Note: the PDK is modified. The flow below ran on IHP SG13G2 with a modified .lib file, in which the cells' delays, pin capacitances and power were randomly rescaled. The results are therefore not those of the original IHP SG13G2. The other PDK files (.lef, .gds, wire RC) are unchanged.

`src/rtl/adder_share_if.sv`:
```
// Bundle of the three-requester request side and the single response side
// of the shared adder/subtractor.
interface adder_share_if #(
    parameter int WIDTH = 32,
    parameter int NREQ  = 3
);
    logic [NREQ-1:0]       req_valid;
    logic [NREQ-1:0]       req_ready;
    logic [NREQ*WIDTH-1:0] req_a;
    logic [NREQ*WIDTH-1:0] req_b;
    logic [NREQ-1:0]       req_sub;
    logic                  rsp_valid;
    logic                  rsp_ready;
    logic [1:0]            rsp_id;
    logic [WIDTH-1:0]      rsp_result;
    logic                  rsp_cout;
    logic                  rsp_ovf;
    logic [1:0]            fsm_state;

    // Handshake rule on both sides: a transfer happens in exactly the cycle
    // where valid and ready are both high; the valid side holds its payload
    // stable until then, and ready never depends on the payload.
    modport master (
        output req_valid, req_a, req_b, req_sub, rsp_ready,
        input  req_ready, rsp_valid, rsp_id, rsp_result, rsp_cout, rsp_ovf, fsm_state
    );

    modport slave (
        input  req_valid, req_a, req_b, req_sub, rsp_ready,
        output req_ready, rsp_valid, rsp_id, rsp_result, rsp_cout, rsp_ovf, fsm_state
    );
endinterface

```
`src/rtl/adder_share_ctrl.sv`:
```
// Round-robin arbiter and IDLE/CALC/RESP sequencer sharing one 32-bit
// adder/subtractor between the PC incrementer, the AGU and the ALU.
module adder_share_ctrl #(
    parameter int WIDTH = 32,
    parameter int NREQ  = 3
) (
    input  logic          clk,
    input  logic          reset,
    adder_share_if.slave  bus
);
    typedef enum logic [1:0] {
        IDLE = 2'd0,
        CALC = 2'd1,
        RESP = 2'd2
    } state_t;

    state_t           state;
    logic [1:0]       last;
    logic [WIDTH-1:0] op_a;
    logic [WIDTH-1:0] op_b;
    logic             op_sub;
    logic [1:0]       op_id;

    logic             rsp_valid_q;
    logic [1:0]       rsp_id_q;
    logic [WIDTH-1:0] rsp_result_q;
    logic             rsp_cout_q;
    logic             rsp_ovf_q;

    logic [1:0]       c1;
    logic [1:0]       c2;
    logic [3:0]       valid_pad;
    logic [1:0]       winner;
    logic             win_ok;
    logic             grant_window;
    logic [2:0]       grant;
    logic             grant_any;
    logic [WIDTH-1:0] sel_a;
    logic [WIDTH-1:0] sel_b;
    logic             sel_sub;

    logic [WIDTH-1:0] b_eff;
    logic [WIDTH:0]   sum;
    logic             ovf;

    // Priority rotates from the requester after the last winner; the grant
    // window excludes reset so a request in the reset cycle is never accepted.
    always_comb begin
        c1        = (last == 2'd2) ? 2'd0 : last + 2'd1;
        c2        = (c1 == 2'd2) ? 2'd0 : c1 + 2'd1;
        valid_pad = {1'b0, bus.req_valid};
        win_ok    = 1'b1;
        winner    = c1;
        if (valid_pad[c1]) begin
            winner = c1;
        end else if (valid_pad[c2]) begin
            winner = c2;
        end else if (valid_pad[last]) begin
            winner = last;
        end else begin
            win_ok = 1'b0;
        end

        grant_window = !reset && ((state == IDLE) || ((state == RESP) && bus.rsp_ready));
        grant = 3'b000;
        if (grant_window && win_ok) begin
            case (winner)
                2'd0:    grant = 3'b001;
                2'd1:    grant = 3'b010;
                default: grant = 3'b100;
            endcase
        end
        grant_any = |grant;

        case (winner)
            2'd0: begin
                sel_a   = bus.req_a[WIDTH-1:0];
                sel_b   = bus.req_b[WIDTH-1:0];
                sel_sub = bus.req_sub[0];
            end
            2'd1: begin
                sel_a   = bus.req_a[2*WIDTH-1:WIDTH];
                sel_b   = bus.req_b[2*WIDTH-1:WIDTH];
                sel_sub = bus.req_sub[1];
            end
            default: begin
                sel_a   = bus.req_a[3*WIDTH-1:2*WIDTH];
                sel_b   = bus.req_b[3*WIDTH-1:2*WIDTH];
                sel_sub = bus.req_sub[2];
            end
        endcase
    end

    // Subtraction is a + ~b + 1; overflow compares against the inverted operand.
    always_comb begin
        b_eff = op_sub ? ~op_b : op_b;
        sum   = {1'b0, op_a} + {1'b0, b_eff} + {{WIDTH{1'b0}}, op_sub};
        ovf   = (op_a[WIDTH-1] == b_eff[WIDTH-1]) && (sum[WIDTH-1] != op_a[WIDTH-1]);
    end

    always_ff @(posedge clk) begin
        if (reset) begin
            state        <= IDLE;
            last         <= 2'd2;
            op_a         <= '0;
            op_b         <= '0;
            op_sub       <= 1'b0;
            op_id        <= 2'd0;
            rsp_valid_q  <= 1'b0;
            rsp_id_q     <= 2'd0;
            rsp_result_q <= '0;
            rsp_cout_q   <= 1'b0;
            rsp_ovf_q    <= 1'b0;
        end else begin
            case (state)
                IDLE: begin
                    if (grant_any) begin
                        op_a   <= sel_a;
                        op_b   <= sel_b;
                        op_sub <= sel_sub;
                        op_id  <= winner;
                        last   <= winner;
                        state  <= CALC;
                    end
                end
                CALC: begin
                    rsp_result_q <= sum[WIDTH-1:0];
                    rsp_cout_q   <= sum[WIDTH];
                    rsp_ovf_q    <= ovf;
                    rsp_id_q     <= op_id;
                    rsp_valid_q  <= 1'b1;
                    state        <= RESP;
                end
                RESP: begin
                    if (bus.rsp_ready) begin
                        rsp_valid_q <= 1'b0;
                        if (grant_any) begin
                            op_a   <= sel_a;
                            op_b   <= sel_b;
                            op_sub <= sel_sub;
                            op_id  <= winner;
                            last   <= winner;
                            state  <= CALC;
                        end else begin
                            state <= IDLE;
                        end
                    end
                end
                default: state <= IDLE;
            endcase
        end
    end

    assign bus.req_ready  = grant;
    assign bus.rsp_valid  = rsp_valid_q;
    assign bus.rsp_id     = rsp_id_q;
    assign bus.rsp_result = rsp_result_q;
    assign bus.rsp_cout   = rsp_cout_q;
    assign bus.rsp_ovf    = rsp_ovf_q;
    assign bus.fsm_state  = state;
endmodule
```
`src/flat_wrapper.sv`:
```
// flat-port wrapper written by rule: the top's interface ports become plain ports
module adder_share_ctrl_flat 
#(
    parameter int WIDTH = 32,
    parameter int NREQ  = 3
)
  (clk, reset, bus_req_valid, bus_req_a, bus_req_b, bus_req_sub, bus_rsp_ready, bus_req_ready, bus_rsp_valid, bus_rsp_id, bus_rsp_result, bus_rsp_cout, bus_rsp_ovf, bus_fsm_state);
  adder_share_if #(.WIDTH(WIDTH), .NREQ(NREQ)) bus_i ();
  input  logic clk;
  input  logic reset;
  input wire logic [$bits(bus_i.req_valid)-1:0] bus_req_valid;
  input wire logic [$bits(bus_i.req_a)-1:0] bus_req_a;
  input wire logic [$bits(bus_i.req_b)-1:0] bus_req_b;
  input wire logic [$bits(bus_i.req_sub)-1:0] bus_req_sub;
  input wire logic [$bits(bus_i.rsp_ready)-1:0] bus_rsp_ready;
  output wire logic [$bits(bus_i.req_ready)-1:0] bus_req_ready;
  output wire logic [$bits(bus_i.rsp_valid)-1:0] bus_rsp_valid;
  output wire logic [$bits(bus_i.rsp_id)-1:0] bus_rsp_id;
  output wire logic [$bits(bus_i.rsp_result)-1:0] bus_rsp_result;
  output wire logic [$bits(bus_i.rsp_cout)-1:0] bus_rsp_cout;
  output wire logic [$bits(bus_i.rsp_ovf)-1:0] bus_rsp_ovf;
  output wire logic [$bits(bus_i.fsm_state)-1:0] bus_fsm_state;
  assign bus_i.req_valid = bus_req_valid;
  assign bus_i.req_a = bus_req_a;
  assign bus_i.req_b = bus_req_b;
  assign bus_i.req_sub = bus_req_sub;
  assign bus_i.rsp_ready = bus_rsp_ready;
  assign bus_req_ready = bus_i.req_ready;
  assign bus_rsp_valid = bus_i.rsp_valid;
  assign bus_rsp_id = bus_i.rsp_id;
  assign bus_rsp_result = bus_i.rsp_result;
  assign bus_rsp_cout = bus_i.rsp_cout;
  assign bus_rsp_ovf = bus_i.rsp_ovf;
  assign bus_fsm_state = bus_i.fsm_state;
  adder_share_ctrl #(.WIDTH(WIDTH), .NREQ(NREQ)) u_core (.clk(clk), .reset(reset), .bus(bus_i));
endmodule
```
`config.mk`:
```
export PLATFORM = ihp-sg13g2
export DESIGN_NAME = adder_share_ctrl_flat
export DESIGN_NICKNAME = d
export VERILOG_FILES = /design/src/rtl/adder_share_if.sv /design/src/rtl/adder_share_ctrl.sv /design/src/flat_wrapper.sv
export SDC_FILE = /design/constraint.sdc
export NUM_CORES = 1
export LEC_CHECK = 0
export BUFFER_PORTS_ARGS = -buffer_cell sg13g2_buf_2
export CORE_MARGIN = 30
export CORE_UTILIZATION = 55
export DETAILED_ROUTE_END_ITERATION = 16
export LIB_FILES = /design/modified/sg13g2_stdcell_typ_1p20V_25C.lib
export PLACE_DENSITY = 0.89
export REMOVE_ABC_BUFFERS = 1
export SLEW_MARGIN = 25
export SYNTH_ARGS = -nofsm -noshare
export SYNTH_HDL_FRONTEND = slang
export SYNTH_SLANG_ARGS = --single-unit
```
`constraint.sdc`:
```
create_clock -name clk -period 2.5 [get_ports clk]
set_input_delay 0 -clock clk [delete_from_list [all_inputs] [get_ports clk]]
set_output_delay 0 -clock clk [all_outputs]
set_load 0.1 [all_outputs]
```
`ihp-sg13g2_excerpts/config.mk`:
```
# Excerpt of ihp-sg13g2/config.mk
# A value set with ?= is a default, which the design's own settings replace.
export DONT_USE_CELLS += \
sg13g2_lgcp_1 \
sg13g2_sighold \
sg13g2_slgcp_1 \
sg13g2_dfrbp_2
export IO_PLACER_V ?= Metal2
export IO_PLACER_H ?= Metal3
export MIN_ROUTING_LAYER    ?= Metal2
export MAX_ROUTING_LAYER    ?= Metal5
```
`ihp-sg13g2_excerpts/tech.lef`:
```
# Excerpt of ihp-sg13g2/lef/sg13g2_tech.lef
LAYER Metal2
  TYPE ROUTING ;
  DIRECTION VERTICAL ;
  PITCH 0.48 ;
  WIDTH 0.20 ;
END Metal2
LAYER Metal3
  TYPE ROUTING ;
  DIRECTION HORIZONTAL ;
  PITCH 0.42 ;
  WIDTH 0.20 ;
END Metal3
LAYER Metal4
  TYPE ROUTING ;
  DIRECTION VERTICAL ;
  PITCH 0.48 ;
  WIDTH 0.20 ;
END Metal4
LAYER Metal5
  TYPE ROUTING ;
  DIRECTION HORIZONTAL ;
  PITCH 0.42 ;
  WIDTH 0.20 ;
END Metal5
# Excerpt of ihp-sg13g2/lef/sg13g2_stdcell.lef
SITE CoreSite
  CLASS CORE ;
  SIZE 0.48 BY 3.78 ;
END CoreSite
```
`ihp-sg13g2_excerpts/setRC.tcl`:
```
# Excerpt of ihp-sg13g2/setRC.tcl
# Resistance in kohm and capacitance in pF, per um of wire. Final timing uses extracted values instead.
set_layer_rc -layer Metal2 -resistance 2.53519E-03 -capacitance 1.69121E-04
set_layer_rc -layer Metal3 -resistance 1.54329E-03 -capacitance 1.82832E-04
set_layer_rc -layer Metal4 -resistance 6.31424E-04 -capacitance 1.66454E-04
set_layer_rc -layer Metal5 -resistance 6.84051E-04 -capacitance 8.57431E-05
set_wire_rc -signal -resistance 2.07259E-03 -capacitance 1.73072E-04
set_wire_rc -clock -resistance 2.48603E-03 -capacitance 1.44812E-04
```
`ihp-sg13g2_excerpts/modified/cells.lib`:
```
/* modified .lib (not the original values) */
/* An excerpt, not the whole library; the values are the modified ones that the flow read. Cells:
   for some kinds of gate, the type with the most instances after synthesis of run 1. It also covers
   part of the worst setup path after synthesis of run 1. Delay tables are given for some arcs of
   that path, cut to the rows and columns near its slews and loads. Of an arc's conditions, only
   those that set its delay on the path are kept. Further tables are examples, with their first few
   index points only. Everything else is left out. */
/* /design/modified/sg13g2_stdcell_typ_1p20V_25C.lib (modified) */
library (sg13g2_stdcell_typ_1p20V_25C) {
  delay_model : table_lookup;
  capacitive_load_unit (1,pf);
  leakage_power_unit : "1pW";
  time_unit : "1ns";
  voltage_unit : "1V";
  nom_voltage : 1.2;
  power_lut_template (POWER_7x7ds1) {
    variable_1 : input_transition_time;
    variable_2 : total_output_net_capacitance;
  }
  lu_table_template (TIMING_DELAY_7x7ds1) {
    variable_1 : input_net_transition;
    variable_2 : total_output_net_capacitance;
  }
  power_lut_template (passive_POWER_7x1ds1) {
    variable_1 : input_transition_time;
  }
  cell (sg13g2_a21oi_1) {
    area : 9.072;
    pin (Y) {
      direction : "output";
      function : "!((A1*A2)+B1)";
      timing () {
        related_pin : "A1";
        timing_sense : negative_unate;
        timing_type : combinational;
        cell_fall (TIMING_DELAY_7x7ds1) {
          index_1 ("0.0966, 0.174");
          index_2 ("0.001, 0.0234");
          values ( \
            "0.0494155, 0.126927", \
            "0.0625437, 0.15353" \
          );
        }
      }
    }
    pin (A1) {
      direction : "input";
      capacitance : 0.00226044;
    }
    pin (A2) {
      direction : "input";
      capacitance : 0.00228712;
    }
    pin (B1) {
      direction : "input";
      capacitance : 0.00215872;
    }
  }
  cell (sg13g2_a22oi_1) {
    area : 10.8486;
    cell_leakage_power : 134.699;
    pin (Y) {
      direction : "output";
      function : "!((A1*A2)+(B1*B2))";
      internal_power () {
        related_pin : "B2";
        rise_power (POWER_7x7ds1) {
          index_1 ("0.0186, 0.0966, 0.174");
          index_2 ("0.001, 0.0234, 0.039");
          values ( \
            "0.00152116, 0.0016648, 0.00165787", \
            "0.0013655, 0.00153188, 0.0015674", \
            "0.00139631, 0.00152047, 0.00151546" \
          );
        }
      }
    }
    pin (A1) {
      direction : "input";
      capacitance : 0.00232771;
    }
    pin (A2) {
      direction : "input";
      capacitance : 0.00232177;
    }
    pin (B1) {
      direction : "input";
      capacitance : 0.0022784;
    }
    pin (B2) {
      direction : "input";
      capacitance : 0.00226154;
    }
  }
  cell (sg13g2_and2_1) {
    area : 9.072;
    cell_leakage_power : 99.0792;
    pin (X) {
      direction : "output";
      function : "(A*B)";
      timing () {
        related_pin : "A";
        timing_sense : positive_unate;
        timing_type : combinational;
        cell_rise (TIMING_DELAY_7x7ds1) {
          index_1 ("0.0186, 0.0966");
          index_2 ("0.001, 0.0234, 0.039");
          values ( \
            "0.0510491, 0.104013, 0.137664", \
            "0.0758351, 0.129549, 0.163141" \
          );
        }
      }
    }
    pin (A) {
      direction : "input";
      capacitance : 0.0022883;
    }
    pin (B) {
      direction : "input";
      capacitance : 0.00228251;
    }
  }
  cell (sg13g2_buf_1) {
    area : 7.2576;
    cell_leakage_power : 101.492;
    pin (X) {
      direction : "output";
      function : "A";
    }
    pin (A) {
      direction : "input";
      capacitance : 0.00194652;
    }
  }
  cell (sg13g2_buf_2) {
    area : 9.072;
    pin (X) {
      direction : "output";
      function : "A";
      timing () {
        related_pin : "A";
        timing_sense : positive_unate;
        timing_type : combinational;
        cell_rise (TIMING_DELAY_7x7ds1) {
          index_1 ("0.0186, 0.0966, 0.174");
          index_2 ("0.001, 0.0468");
          values ( \
            "0.0555076, 0.12494", \
            "0.0925733, 0.163076", \
            "0.116556, 0.188525" \
          );
        }
      }
    }
    pin (A) {
      direction : "input";
      capacitance : 0.00225256;
    }
  }
  cell (sg13g2_dfrbpq_1) {
    area : 48.9888;
    cell_leakage_power : 229.732;
    pin (Q) {
      direction : "output";
      function : "IQ";
      timing () {
        related_pin : "CLK";
        timing_sense : non_unate;
        timing_type : rising_edge;
        cell_rise (TIMING_DELAY_7x7ds1) {
          index_1 ("0.0186, 0.0966");
          index_2 ("0.001, 0.0234");
          values ( \
            "0.168817, 0.23928", \
            "0.209394, 0.280478" \
          );
        }
      }
    }
    pin (CLK) {
      direction : "input";
      capacitance : 0.00240962;
      internal_power () {
        rise_power (passive_POWER_7x1ds1) {
          index_1 ("0.0186, 0.0966, 0.174");
          values ( \
            "0.00651761, 0.00628969, 0.00630527" \
          );
        }
      }
    }
    pin (D) {
      direction : "input";
      capacitance : 0.00123507;
    }
    pin (RESET_B) {
      direction : "input";
      capacitance : 0.00442539;
    }
    ff (IQ,IQN) {
      clear : "RESET_B'";
      clocked_on : "CLK";
      next_state : "D";
    }
  }
  cell (sg13g2_inv_1) {
    area : 5.4432;
    cell_leakage_power : 28.9815;
    pin (Y) {
      direction : "output";
      function : "!(A)";
      timing () {
        related_pin : "A";
        timing_sense : negative_unate;
        timing_type : combinational;
        cell_rise (TIMING_DELAY_7x7ds1) {
          index_1 ("0.0186, 0.0966, 0.174");
          index_2 ("0.001, 0.0234");
          values ( \
            "0.0187139, 0.0772562", \
            "0.0362484, 0.115915", \
            "0.045008, 0.146537" \
          );
        }
      }
    }
    pin (A) {
      direction : "input";
      capacitance : 0.00217926;
    }
  }
  cell (sg13g2_mux2_1) {
    area : 18.144;
    cell_leakage_power : 187.218;
    pin (X) {
      direction : "output";
      function : "(!S*A0)+(S*A1)";
      timing () {
        related_pin : "S";
        timing_sense : negative_unate;
        timing_type : combinational;
        when : "(A0 * !A1)";
        cell_fall (TIMING_DELAY_7x7ds1) {
          index_1 ("0.0966, 0.174, 0.3294");
          index_2 ("0.001, 0.0234, 0.039");
          values ( \
            "0.118674, 0.164218, 0.18923", \
            "0.133354, 0.178816, 0.20393", \
            "0.15441, 0.199936, 0.224982" \
          );
        }
      }
    }
    pin (A0) {
      direction : "input";
      capacitance : 0.00239127;
    }
    pin (A1) {
      direction : "input";
      capacitance : 0.00248076;
    }
    pin (S) {
      direction : "input";
      capacitance : 0.00434327;
    }
  }
  cell (sg13g2_nand2_1) {
    area : 7.2576;
    cell_leakage_power : 68.2463;
    pin (Y) {
      direction : "output";
      function : "!(A*B)";
      timing () {
        related_pin : "A";
        timing_sense : negative_unate;
        timing_type : combinational;
        cell_rise (TIMING_DELAY_7x7ds1) {
          index_1 ("0.0186, 0.0966");
          index_2 ("0.001, 0.0234");
          values ( \
            "0.025217, 0.0964149", \
            "0.0485132, 0.143759" \
          );
        }
      }
    }
    pin (A) {
      direction : "input";
      capacitance : 0.00245304;
    }
    pin (B) {
      direction : "input";
      capacitance : 0.0025314;
    }
  }
  cell (sg13g2_nor2_1) {
    area : 7.2576;
    cell_leakage_power : 41.4618;
    pin (Y) {
      direction : "output";
      function : "!(A+B)";
    }
    pin (A) {
      direction : "input";
      capacitance : 0.0022501;
    }
    pin (B) {
      direction : "input";
      capacitance : 0.0021601;
    }
  }
  cell (sg13g2_nor2b_1) {
    area : 9.072;
    pin (Y) {
      direction : "output";
      function : "!(A+!B_N)";
      timing () {
        related_pin : "B_N";
        timing_sense : positive_unate;
        timing_type : combinational;
        cell_rise (TIMING_DELAY_7x7ds1) {
          index_1 ("0.0186, 0.0966");
          index_2 ("0.001, 0.0234");
          values ( \
            "0.0833931, 0.235711", \
            "0.122298, 0.274903" \
          );
        }
      }
    }
    pin (A) {
      direction : "input";
      capacitance : 0.00216338;
    }
    pin (B_N) {
      direction : "input";
      capacitance : 0.00167679;
    }
  }
  cell (sg13g2_o21ai_1) {
    area : 9.072;
    cell_leakage_power : 96.2464;
    pin (Y) {
      direction : "output";
      function : "!((A1+A2)*B1)";
      timing () {
        related_pin : "A1";
        timing_sense : negative_unate;
        timing_type : combinational;
        cell_fall (TIMING_DELAY_7x7ds1) {
          index_1 ("0.0186, 0.0966, 0.174, 0.3294");
          index_2 ("0.001, 0.0234");
          values ( \
            "0.0593187, 0.180972", \
            "0.0937116, 0.22599", \
            "0.115054, 0.264061", \
            "0.142682, 0.325823" \
          );
        }
      }
      timing () {
        related_pin : "A2";
        timing_sense : negative_unate;
        timing_type : combinational;
        cell_fall (TIMING_DELAY_7x7ds1) {
          index_1 ("0.0186, 0.0966");
          index_2 ("0.001, 0.0234, 0.039");
          values ( \
            "0.0503327, 0.171101, 0.253261", \
            "0.080084, 0.215988, 0.299209" \
          );
        }
      }
    }
    pin (A1) {
      direction : "input";
      capacitance : 0.00293325;
    }
    pin (A2) {
      direction : "input";
      capacitance : 0.00290632;
    }
    pin (B1) {
      direction : "input";
      capacitance : 0.00279238;
    }
  }
  cell (sg13g2_or2_1) {
    area : 9.072;
    cell_leakage_power : 102.257;
    pin (X) {
      direction : "output";
      function : "(A+B)";
      timing () {
        related_pin : "A";
        timing_sense : positive_unate;
        timing_type : combinational;
        cell_rise (TIMING_DELAY_7x7ds1) {
          index_1 ("0.0186, 0.0966");
          index_2 ("0.001, 0.0234");
          values ( \
            "0.0631307, 0.137022", \
            "0.104754, 0.179231" \
          );
        }
      }
    }
    pin (A) {
      direction : "input";
      capacitance : 0.00190094;
    }
    pin (B) {
      direction : "input";
      capacitance : 0.00176878;
    }
  }
  cell (sg13g2_tiehi) {
    area : 7.2576;
    cell_leakage_power : 41.8076;
    pin (L_HI) {
      direction : "output";
      function : "1";
    }
  }
  cell (sg13g2_xnor2_1) {
    area : 14.5152;
    cell_leakage_power : 161.657;
    pin (Y) {
      direction : "output";
      function : "!(A^B)";
      timing () {
        related_pin : "A";
        timing_sense : non_unate;
        timing_type : combinational;
        cell_rise (TIMING_DELAY_7x7ds1) {
          index_1 ("0.0186, 0.0966, 0.174");
          index_2 ("0.001, 0.0234");
          values ( \
            "0.041885, 0.14354", \
            "0.0630921, 0.168309", \
            "0.0762663, 0.189703" \
          );
        }
      }
      internal_power () {
        related_pin : "B";
        rise_power (POWER_7x7ds1) {
          index_1 ("0.0186, 0.0966");
          index_2 ("0.001, 0.0234, 0.039");
          values ( \
            "0.00652282, 0.00649571, 0.00634773", \
            "0.00624633, 0.0063756, 0.00634418" \
          );
        }
      }
    }
    pin (A) {
      direction : "input";
      capacitance : 0.00477852;
    }
    pin (B) {
      direction : "input";
      capacitance : 0.00432506;
    }
  }
}
```
Results with the modified .lib:
* Cells and area after synthesis of run 1, for the excerpt's cell types
** Cells by type
- a22oi_1 :: count 116, area 1258.4 µm²
- buf_1 :: count 114, area 827.4 µm²
- dfrbpq_1 :: count 107, area 5241.8 µm²
- a21oi_1 :: count 104, area 943.5 µm²
- nand2_1 :: count 103, area 747.5 µm²
- o21ai_1 :: count 96, area 870.9 µm²
- nor2_1 :: count 68, area 493.5 µm²
- xnor2_1 :: count 62, area 899.9 µm²
- and2_1 :: count 33, area 299.4 µm²
- inv_1 :: count 28, area 152.4 µm²
- nor2b_1 :: count 26, area 235.9 µm²
- buf_2 :: count 18, area 163.3 µm²
- or2_1 :: count 15, area 136.1 µm²
- mux2_1 :: count 8, area 145.2 µm²
- tiehi :: count 1, area 7.3 µm²
- types not in the excerpt (17) :: count 298, area 3358.5 µm²
- total :: count 1197, area 15780.9 µm²

* Cell delays on the worst setup path before layout of run 1
Ideal clock, no wire load.
** Launch
- Path type :: reg-to-reg
- Launch clock arrival :: 0.0000 ns
** Arcs
- dfrbpq_1 :: pins CLK to Q, transitions rise to rise, input slew 0.0000 ns, load capacitance 0.0149 pF, cell delay 0.2028 ns, output arrival 0.2028 ns
- buf_16 :: pins A to X, transitions rise to rise, input slew 0.0762 ns, load capacitance 0.0350 pF, cell delay 0.0897 ns, output arrival 0.2925 ns
- buf_16 :: pins A to X, transitions rise to rise, input slew 0.0250 ns, load capacitance 0.0309 pF, cell delay 0.0644 ns, output arrival 0.3568 ns
- nor2b_1 :: pins B_N to Y, transitions rise to rise, input slew 0.0218 ns, load capacitance 0.0024 pF, cell delay 0.0942 ns, output arrival 0.4510 ns
- a22oi_1 :: pins A2 to Y, transitions rise to fall, input slew 0.0489 ns, load capacitance 0.0050 pF, cell delay 0.0559 ns, output arrival 0.5070 ns
- o21ai_1 :: pins A2 to Y, transitions fall to rise, input slew 0.0418 ns, load capacitance 0.0023 pF, cell delay 0.0978 ns, output arrival 0.6048 ns
- buf_2 :: pins A to X, transitions rise to rise, input slew 0.0807 ns, load capacitance 0.0132 pF, cell delay 0.1037 ns, output arrival 0.7085 ns
- o21ai_1 :: pins A2 to Y, transitions rise to fall, input slew 0.0405 ns, load capacitance 0.0044 pF, cell delay 0.0779 ns, output arrival 0.7864 ns
- a221oi_1 :: pins B2 to Y, transitions fall to rise, input slew 0.0654 ns, load capacitance 0.0072 pF, cell delay 0.1300 ns, output arrival 0.9164 ns
- o21ai_1 :: pins A1 to Y, transitions rise to fall, input slew 0.1155 ns, load capacitance 0.0098 pF, cell delay 0.1527 ns, output arrival 1.0691 ns
- o21ai_1 :: pins A2 to Y, transitions fall to rise, input slew 0.1085 ns, load capacitance 0.0049 pF, cell delay 0.1535 ns, output arrival 1.2225 ns
- a21oi_1 :: pins A1 to Y, transitions rise to fall, input slew 0.1235 ns, load capacitance 0.0100 pF, cell delay 0.0870 ns, output arrival 1.3096 ns
- o21ai_1 :: pins A1 to Y, transitions fall to rise, input slew 0.0665 ns, load capacitance 0.0092 pF, cell delay 0.1824 ns, output arrival 1.4920 ns
- mux2_1 :: pins S to X, transitions rise to fall, input slew 0.1697 ns, load capacitance 0.0023 pF, cell delay 0.1351 ns, output arrival 1.6271 ns
- nor2_1 :: pins A to Y, transitions fall to rise, input slew 0.0232 ns, load capacitance 0.0012 pF, cell delay 0.0518 ns, output arrival 1.6789 ns
** At the end point
- Data arrival time :: 1.6789 ns
- Required time :: 2.3627 ns
- Setup slack :: 0.6838 ns

Results with the modified .lib:
==> results of run 1 <==
-- metal layers --
metal   routed length [um]  vias up
Metal1                   -     5116
Metal2               25680     4993
Metal3               18200      805
Metal4                4989       14
Metal5                  95        -
-- cells by family after synthesis --
group,share of synthesized area
flip-flops,0.3322
other,0.0004599
buffers and inverters,0.08485
multiplexers,0.009198
XOR/XNOR,0.08462
AND/OR/NAND/NOR,0.2520
AO/OA/AOI/OAI,0.2367
-- where the power goes --
part,switching (W),internal (W)
clock network,0.000470,0.000656
registers,0.000128,0.00150
logic,0.000928,0.000483
-- registers in the layout, summed over array words and instances, names as in the netlist --
register,count
u_core.op_sub,1
u_core.op_b,32
u_core.op_a,32
u_core.bus.rsp_cout,1
u_core.bus.rsp_result,32
u_core.bus.rsp_valid,1
u_core.bus.rsp_id,2
u_core.bus.rsp_ovf,1
u_core.op_id,2
u_core.bus.fsm_state,2
u_core.last,1
-- area by class of cell --
cell class	count	area [sq um]	share of cell area
Sequential cell	107	5244	0.2450
Multi-Input combinational cell	921	9226	0.4310
Timing Repair Buffer	500	5213	0.2435
Tie cell	107	776.6	0.03628
Inverter	28	152.4	0.007120
Clock buffer	22	794.7	0.03712
-- repair_timing --
| item | in CTS | in global routing |
|---|---|---|
| resized for setup | 0 | 7 |
| hold endpoints to repair | 64 | 0 |
| hold buffers | 125 | 0 |
| setup buffers | 0 | 5 |
| endpoints found under the setup margin | 0 | 24 |
-- tightest hold or removal path, stage by stage --
cell and delay [ns]:
buf_2 0.05, a221oi_1 0.08, o21ai_1 0.10
-- how the worst max path moves through the flow --
stage	from	endpoint	slack (ns)	cells after the start
2_1_floorplan	u_core.bus.fsm_state[1]	u_core.op_a[0]	-1.85	5
5_1_grt	u_core.op_sub	u_core.bus.rsp_result[18]	-0.003	14
6_report	u_core.op_sub	u_core.bus.rsp_result[18]	0.13	14
3_3_place_gp	u_core.op_sub	u_core.bus.rsp_cout	0.23	13
4_1_cts	u_core.op_sub	u_core.bus.rsp_result[30]	0.03	13
3_5_place_dp	u_core.op_sub	u_core.bus.rsp_result[30]	0.05	13
-- synth_stat cells, drive strengths merged, types with 7 or more instances --
cell / instances / area share
xor2: 30 / 0.028
nor2b: 27 / 0.016
nor3: 30 / 0.017
nand3: 44 / 0.025
nand2: 103 / 0.047
nand2b: 92 / 0.053
nand4: 10 / 0.0069
dfrbpq: 107 / 0.33
and3: 7 / 0.0056
buf: 140 / 0.075
nor2: 68 / 0.031
a22oi: 116 / 0.080
nor4: 13 / 0.0097
inv: 28 / 0.0097
xnor2: 62 / 0.057
mux2: 8 / 0.0092
a21oi: 104 / 0.060
o21ai: 96 / 0.055
a21o: 19 / 0.015
and2: 33 / 0.019
or2: 15 / 0.0086
a221oi: 29 / 0.027
nand3b: 9 / 0.0072
-- stage by stage --
stage | instance area, sq um | hold WS, ns
after floorplan | 15370 | 0.04932
after global placement | 18490 | 0.1437
after detailed placement | 18490 | 0.1496
after CTS | 21330 | 0.002681
after global routing | 21410 | 0.005569
final | 21410 | 0.01734
==> flow_summary.toml, run 1 <==
[sta]
fanout_violations = 1
worst_slack_ns = 0.1280
hold_viol_final = 0
worst_pin_slew_ns = 0.4964
setup_tns_ns = 0
final.period_utilization = 0.9488
slew_viol_final = 0
relSlewSlack = 0.8020
final-setup-viol-count = 0
fmax_mhz = 421.6
fin_crit_ns = 2.372
fin_worst_skew_ns = 0.006043

[worst_setup_path]
crit_path_top_delay_cell = "nor4_1"
ff2ff_setup_slack_ns = 0.13
startpoint_type = "flop"
slowest_delay_ns = 0.28
cp_cell_sequence = "buf_2 > buf_1 > or2_1 > a21oi_1 > o21ai_1 > a221oi_1 > a221oi_1 > nor4_1 > nor4_1 > buf_2 > nand4_1 > nand4_1 > or4_1 > nand3_1"
path_buf_inv = 3
critPathMaxFanout = 8
path_class = "flop to flop"
endpoint_kind = "flop"
reg2reg_depth = 14
crit_family = "simple AND/OR/NAND/NOR gates"
worstPathRequired_ns = 2.66
r2r-end = "u_core.bus.rsp_result[18]"
cp_data_arrival_time_ns = 2.53
timing.rr.start = "u_core.op_sub"

[yosys]
synth.cell_area_sq_um = 15790
synthFlopType = "dfrbpq_1"
ys_ff_latch = 107
ys_warn_count = 1
synthCells = 1197
ys_seq_area_frac = 0.3322
ys_types = 32
syn_area_per_cell_sq_um = 13.19

[cells_and_area]
n_antenna_cell = 0
final_layout_size_suffix_gt1_frac = 0.1638
layout.nets = 1883
area_growth_pct = 35.61
fin_cells = 1685
final_core_util = 0.7618
final_cell_mix = "buf_2 (253), buf_1 (127), dlygate4sd3_1 (125)"
nFillCells = 1162
layout_commonest_cell = "buf_2"

[floorplan]
chipHeight_um = 229.4
tap_cells = 0
initial_core_util = 0.5617
pin_count = 243
core_sq_um = 28100
die_w_um = 229.4
die-area_sq_um = 52630
rows = 44

[cts]
tritoncts = "done"
root_buffer = "buf_8"
cts_buffers = 17
clk_pin_slew_ns = 0.03
cts_sinks = 107
cts_max_level = 4
clk_latency_ns = 0.28
cts_buffer_depth = 2

[global_route]
antenna_found_initial = 0
grt_use_total = 0.1215
grt-ovfl-total = 0
grt_pass1_vias = 10150
metal4_usage = 0.01100
grt_max_degree = 17
grt_pass1_wl_um = 72720
grtUsagemetal3 = 0.1622
busiest_layer = "Metal2"
metal2_usage = 0.3329

[place]
place_congestion = 0.5717
hpwl_um = 35460
port_buffers = 242
place_ws_ns = 0.05004
place_inst = 1533

[hold_path]
min_to = "u_core.op_a[15]"
hold_start = "bus_req_a[47]"
whs_path_depth = 3
hold_class = "input pin to flop"

[route]
dr.pass1.iters = 5
drt_first_iter_violations = 1087
wire_per_inst_um = 29.05
drc = 0
vias_per_cell = 6.485
drtAntennaViolNets = 0
dr_total_vias = 10930
wirelength_um = 48960

[power]
p_leak_nw = 450.7
powerDensity_nw_per_um2 = 194.7
power.total_w = 0.004167
vdd_drop_max_mv = 3.600

[flow_run]
maxCapViolCount = 0

[outcome]
status = "complete, but fails checks"
violations = "max-fanout violations"
Power figures use the tool's default switching activity.
==> run 2, diff against run 1 <==
- ABC_AREA: default -> 1
- CORE_UTILIZATION: 55 -> 53
Results with the modified .lib:
==> flow_summary.toml, run 2 <==
[outcome]
status = "complete, but fails checks"
violations = "max-fanout violations"

[floorplan]
die-area_sq_um = 45770
tap_cells = 0
initial_core_util = 0.5408
chipHeight_um = 213.9
die_w_um = 213.9
rows = 40
pin_count = 243
core_sq_um = 23220

[yosys]
ys_top_cells_by_area = "dfrbpq_1 (42%), a21oi_1 (9.5%), a221oi_1 (6.9%)"
syn_area_per_cell_sq_um = 13.99
ys_types = 27
ys_ff_latch = 107
synth.most_common_cell = "a21oi_1"
ys_warn_count = 1
synthCells = 898
synth_comb_area_leader = "compound AO/OA/AOI/OAI gates"
synthSimpleGateAreaFrac = 0.1761
synthDominantCellAreaShare = 0.4174
synth.cell_area_sq_um = 12560
synthFlopType = "dfrbpq_1"
synth_compound_area_frac = 0.2417
synthTopCellsByCount = "a21oi_1 (132), dfrbpq_1 (107), inv_1 (96), nor2_1 (96), nand2_1 (81)"
synth_xor_area_frac = 0.07628
muxShareOfSynthArea = 0.001445
ys_seq_area_frac = 0.4174
synth_top_cell_by_area = "dfrbpq_1"

[sta]
hold_viol_final = 0
worst_pin_slew_ns = 0.2939
final-setup-viol-count = 0
fmax_mhz = 427.8
slew_viol_final = 0
fin_crit_ns = 2.337
final.period_utilization = 0.9350
fin_worst_skew_ns = 0.004669
holdWs_ns = 0.03620
fanout_violations = 1
relSlewSlack = 0.8828
worst_slack_ns = 0.1625

[place]
place_ws_ns = 0.3674
place_inst = 1267
place_congestion = 0.6152
port_buffers = 242
hpwl_um = 29390

[route]
dr.pass1.iters = 5
dr_total_vias = 8188
wirelength_um = 40700
drtAntennaViolNets = 0
drc = 0
vias_per_cell = 5.774
drt_first_iter_violations = 639
wire_per_inst_um = 28.70

[cells_and_area]
nFillCells = 928
final_layout_size_suffix_gt1_frac = 0.2236
final_core_util = 0.7983
final_cell_mix = "buf_2 (251), a21oi_1 (132), dlygate4sd3_1 (129)"
area_growth_pct = 47.62
layout_commonest_cell = "buf_2"
layout.nets = 1616
fin_cells = 1418
n_antenna_cell = 0

[global_route]
grt-ovfl-total = 0
grt_pass1_vias = 8103
antenna_found_initial = 0
grt_pass1_wl_um = 59320
grt_use_total = 0.1155
grt_max_degree = 17

[cts]
cts_buffers = 17
cts_buffer_depth = 2
clk_pin_slew_ns = 0.03
cts_sinks = 107
tritoncts = "done"
cts_max_level = 4
root_buffer = "buf_8"
clk_latency_ns = 0.28

[worst_setup_path]
ff2ff_setup_slack_ns = 0.16
crit_path_top_delay_cell = "dlygate4sd3_1"
slowest_delay_ns = 0.38
cp_data_arrival_time_ns = 2.49
worstPathRequired_ns = 2.65
startpoint_type = "flop"
critPathMaxFanout = 8
endpoint_kind = "flop"
cp_cell_sequence = "buf_1 > nor2_1 > a22oi_1 > inv_1 > a21oi_1 > nand4_1 > and2_1 > inv_1 > buf_1 > buf_2 > nor2_2 > buf_1 > buf_1 > a221oi_1 > a21oi_1 > dlygate4sd3_1"
worst_path_most_repeated_cell = "buf_1"
path_class = "flop to flop"

[power]
seqPwrFrac = 0.379
powerDensity_nw_per_um2 = 239.1
p_int_w = 0.002764
power.total_w = 0.004432
power_frac_comb = 0.371
vdd_drop_max_mv = 8.396
clockPowerShare = 0.250
p_leak_nw = 341.7
power.net_switching_w = 0.001668
switching_share = 0.3764

[flow_run]
maxCapViolCount = 0

[hold_path]
hold_class = "input pin to flop"
==> run 2: area by class of cell <==
class | instances | area [sq um] | area share
tie | 107 | 776.6 | 0.04189
inverter | 108 | 609.6 | 0.03288
timing repair buffer | 449 | 4875 | 0.2630
sequential | 107 | 5242 | 0.2827
multi-input combinational | 625 | 6242 | 0.3367
clock buffer | 22 | 794.7 | 0.04287
==> run 2: path summary, 6_finish.rpt <==
check | from | end | depth (start not counted)
hold reg to reg | u_core.op_id[1] | u_core.bus.rsp_id[1] | 2
setup / recovery | u_core.last[1] | u_core.op_b[3] | 16
setup reg to reg | u_core.last[1] | u_core.op_b[3] | 16
hold / removal | bus_req_a[25] | u_core.op_a[25] | 3
==> run 2: logic make-up (layout without fill, tap and decap cells) <==
logic type | count (synthesis) | after routing
other | 1 | 107
AOI/OAI and AO/OA | 281 | 281
xor gates and xnor gates | 66 | 66
and+or+nand+nor | 277 | 277
buffers and inverters | 165 | 579
muxes | 1 | 1
DFF | 107 | 107
==> run 2: power groups by stage <==
stage                     Combinational, W  Sequential [W]  Clock (W)
after floorplan                   0.000662         0.00200          0
after global placement             0.00137         0.00168          0
after detailed placement           0.00141         0.00169          0
after CTS                          0.00158         0.00168    0.00112
after global routing               0.00179         0.00170    0.00118
final                              0.00164         0.00168    0.00111
==> run 2: per-layer routing <==
layer / routed length (um) / share of wire / GRT usage / up-vias
Metal5: 48 / 0.0012 / 0 / -
Metal2: 20520 / 0.50 / 0.2869 / 3736
Metal4: 3105 / 0.076 / 0.01527 / 6
Metal1: - / - / - / 4023
Metal3: 17020 / 0.42 / 0.1736 / 423
==> run 2: worst max-delay path, delay by kind of cell (launching register included) <==
kind / cells / cell delay [ns]
AO/OA/AOI/OAI: 4 / 0.37
buffers and inverters: 8 / 1.25
AND/OR/NAND/NOR: 4 / 0.40
flip-flops: 1 / 0.19
==> run 2: what timing repair did <==
item	in CTS	in global routing
setup endpoints to repair	0	36
hold buffers	129	0
endpoints found under the hold margin	66	0
resized for setup	0	8
setup buffers	0	0
==> run 2: per-stage QoR <==
step / area, sq um / TNS, ns
6_report: 18540 / 0
5_1_grt: 18540 / -0.002097
4_1_cts: 18510 / 0
3_5_place_dp: 15610 / 0
3_3_place_gp: 15610 / 0
2_1_floorplan: 12850 / -99.08
==> run 3, diff against run 2 <==
- CORE_MARGIN: 30 -> default
- CORE_UTILIZATION: 53 -> 55
- PLACE_DENSITY: 0.89 -> 0.92
- clock period: 2.5 -> 2.9 ns (I/O delays scaled with it)
Results with the modified .lib:
==> flow_summary.toml, run 3 (synthesis results as in run 2) <==
[outcome]
status = "complete, but fails checks"
violations = "max-fanout violations"

[worst_setup_path]
endpoint_kind = "flop"
cp_data_arrival_time_ns = 2.71
worstPathRequired_ns = 3.04
timing.rr.start = "u_core.last[1]"
startpoint_type = "flop"
reg2reg_depth = 14
critPathMaxFanout = 8
ff2ff_setup_slack_ns = 0.33
r2r-end = "u_core.op_b[8]"
path_class = "flop to flop"

[floorplan]
tap_cells = 0
core_sq_um = 22220
pin_count = 243
initial_core_util = 0.5652
die_w_um = 186.1
chipHeight_um = 186.1
die-area_sq_um = 34640
rows = 39

[global_route]
grt_pass1_vias = 8093
antenna_found_initial = 0
grtUsagemetal3 = 0.2072
grt_pass1_wl_um = 57790
metal2_usage = 0.3875
busiest_layer = "Metal2"
grt_use_total = 0.1467
grt_max_degree = 17
metal4_usage = 0.01265
grt-ovfl-total = 0

[route]
drt_first_iter_violations = 629
vias_per_cell = 5.805
drtAntennaViolNets = 0
drc = 0
dr_total_vias = 8237
wire_per_inst_um = 26.92
dr.pass1.iters = 5
wirelength_um = 38200

[cells_and_area]
final_core_util = 0.8340
seq_area_sq_um = 5242
final_layout_size_suffix_gt1_frac = 0.2178
area_growth_pct = 47.54
layout.nets = 1617
multi_input_area_sq_um = 6223
n_antenna_cell = 0
nFillCells = 778
layout_commonest_cell = "buf_2"
fin_area_sq_um = 18530
final_cell_mix = "buf_2 (247), a21oi_1 (132), dlygate4sd3_1 (130)"

[power]
power.net_switching_w = 0.001443
p_int_w = 0.002378
vdd_drop_max_mv = 18.33
power.total_w = 0.003821
p_leak_nw = 307.2
power_frac_comb = 0.373
switching_share = 0.3775
clockPowerShare = 0.249
powerDensity_nw_per_um2 = 206.2
seqPwrFrac = 0.378

[cts]
clk_pin_slew_ns = 0.03
root_buffer = "buf_8"
cts_buffer_depth = 2
cts_sinks = 107
clk_latency_ns = 0.27
cts_max_level = 4
tritoncts = "done"
cts_buffers = 17

[place]
hpwl_um = 26360
port_buffers = 242
place_congestion = 0.5955
placed_cell_area_sq_um = 15610

[sta]
final-setup-viol-count = 0
fanout_violations = 1
worst_pin_slew_ns = 0.4723
fin_worst_skew_ns = 0.01037
fin_crit_ns = 2.573
relSlewSlack = 0.8116
hold_viol_final = 0
slew_viol_final = 0
setup_tns_ns = 0
fmax_mhz = 388.6
holdWs_ns = 0.03259
rsz0062_at_grt = "no"
final.period_utilization = 0.8873

[hold_path]
hold_start = "bus_req_a[25]"
min_to = "u_core.op_a[25]"
hold_class = "input pin to flop"
whs_path_depth = 3

[flow_run]
maxCapViolCount = 0
[run 3: cell types whose count changed in the layout (fill, tap and decap cells not counted), sizes merged]
cell / previous run / this run
dlygate4sd3: 129 / 130
[run 3: power by group through the flow]
stage | sequential [W] | clock, W | combinational [W]
after floorplan | 0.00172 | 0 | 0.000571
after global placement | 0.00144 | 0 | 0.00117
after detailed placement | 0.00145 | 0 | 0.00121
after CTS | 0.00144 | 0.000962 | 0.00136
after global routing | 0.00146 | 0.00102 | 0.00155
final | 0.00144 | 0.000952 | 0.00143
[run 3: per-stage QoR]
step,worst slack [ns],instances
after CTS,0.3846,1418
after global routing,0.07258,1419
after detailed placement,0.7565,1267
after global placement,0.8650,1267
final,0.3267,1419
after floorplan,-1.377,947
[run 3: repair_timing]
item                                    CTS  global route
endpoints found under the hold margin    67             1
endpoints found under the setup margin    0             0
hold buffers                            129             1
gates resized for setup                   0             0
setup buffers                             0             0
[run 3: critical path, stage by stage, from the launching register on]
cell,delay [ns]
dfrbpq_1,0.19
buf_1,0.11
nor2_1,0.15
nand2_1,0.13
nand4_1,0.08
and2_1,0.11
inv_1,0.12
buf_1,0.16
nor3_1,0.21
buf_1,0.19
buf_1,0.19
buf_1,0.21
nand2_1,0.14
a21oi_1,0.08
dlygate4sd3_1,0.37
[run 3: area by class of cell]
| type | count | area share |
|---|---|---|
| clock buffer | 22 | 0.04289 |
| timing repair buffer | 450 | 0.2636 |
| multi-input combinational | 625 | 0.3358 |
| tie | 107 | 0.04191 |
| inverter | 108 | 0.03290 |
| sequential | 107 | 0.2829 |
[run 3: worst max path at each step]
stage | slack (ns) | endpoint | start | depth (start not counted)
floorplan | -1.38 | u_core.op_a[0] | u_core.bus.fsm_state[0] | 8
global placement | 0.86 | u_core.bus.rsp_result[30] | u_core.op_sub | 32
detailed placement | 0.76 | u_core.bus.rsp_result[31] | u_core.op_sub | 27
CTS | 0.38 | u_core.op_a[2] | u_core.last[1] | 13
global route | 0.07 | u_core.op_a[29] | u_core.last[1] | 15
finish | 0.33 | u_core.op_b[8] | u_core.last[1] | 14
[run 3: per-layer routing]
layer	routed length, um	vias to the layer above
Metal5	0	-
Metal4	3034	0
Metal2	19840	3758
Metal3	15330	450
Metal1	-	4029
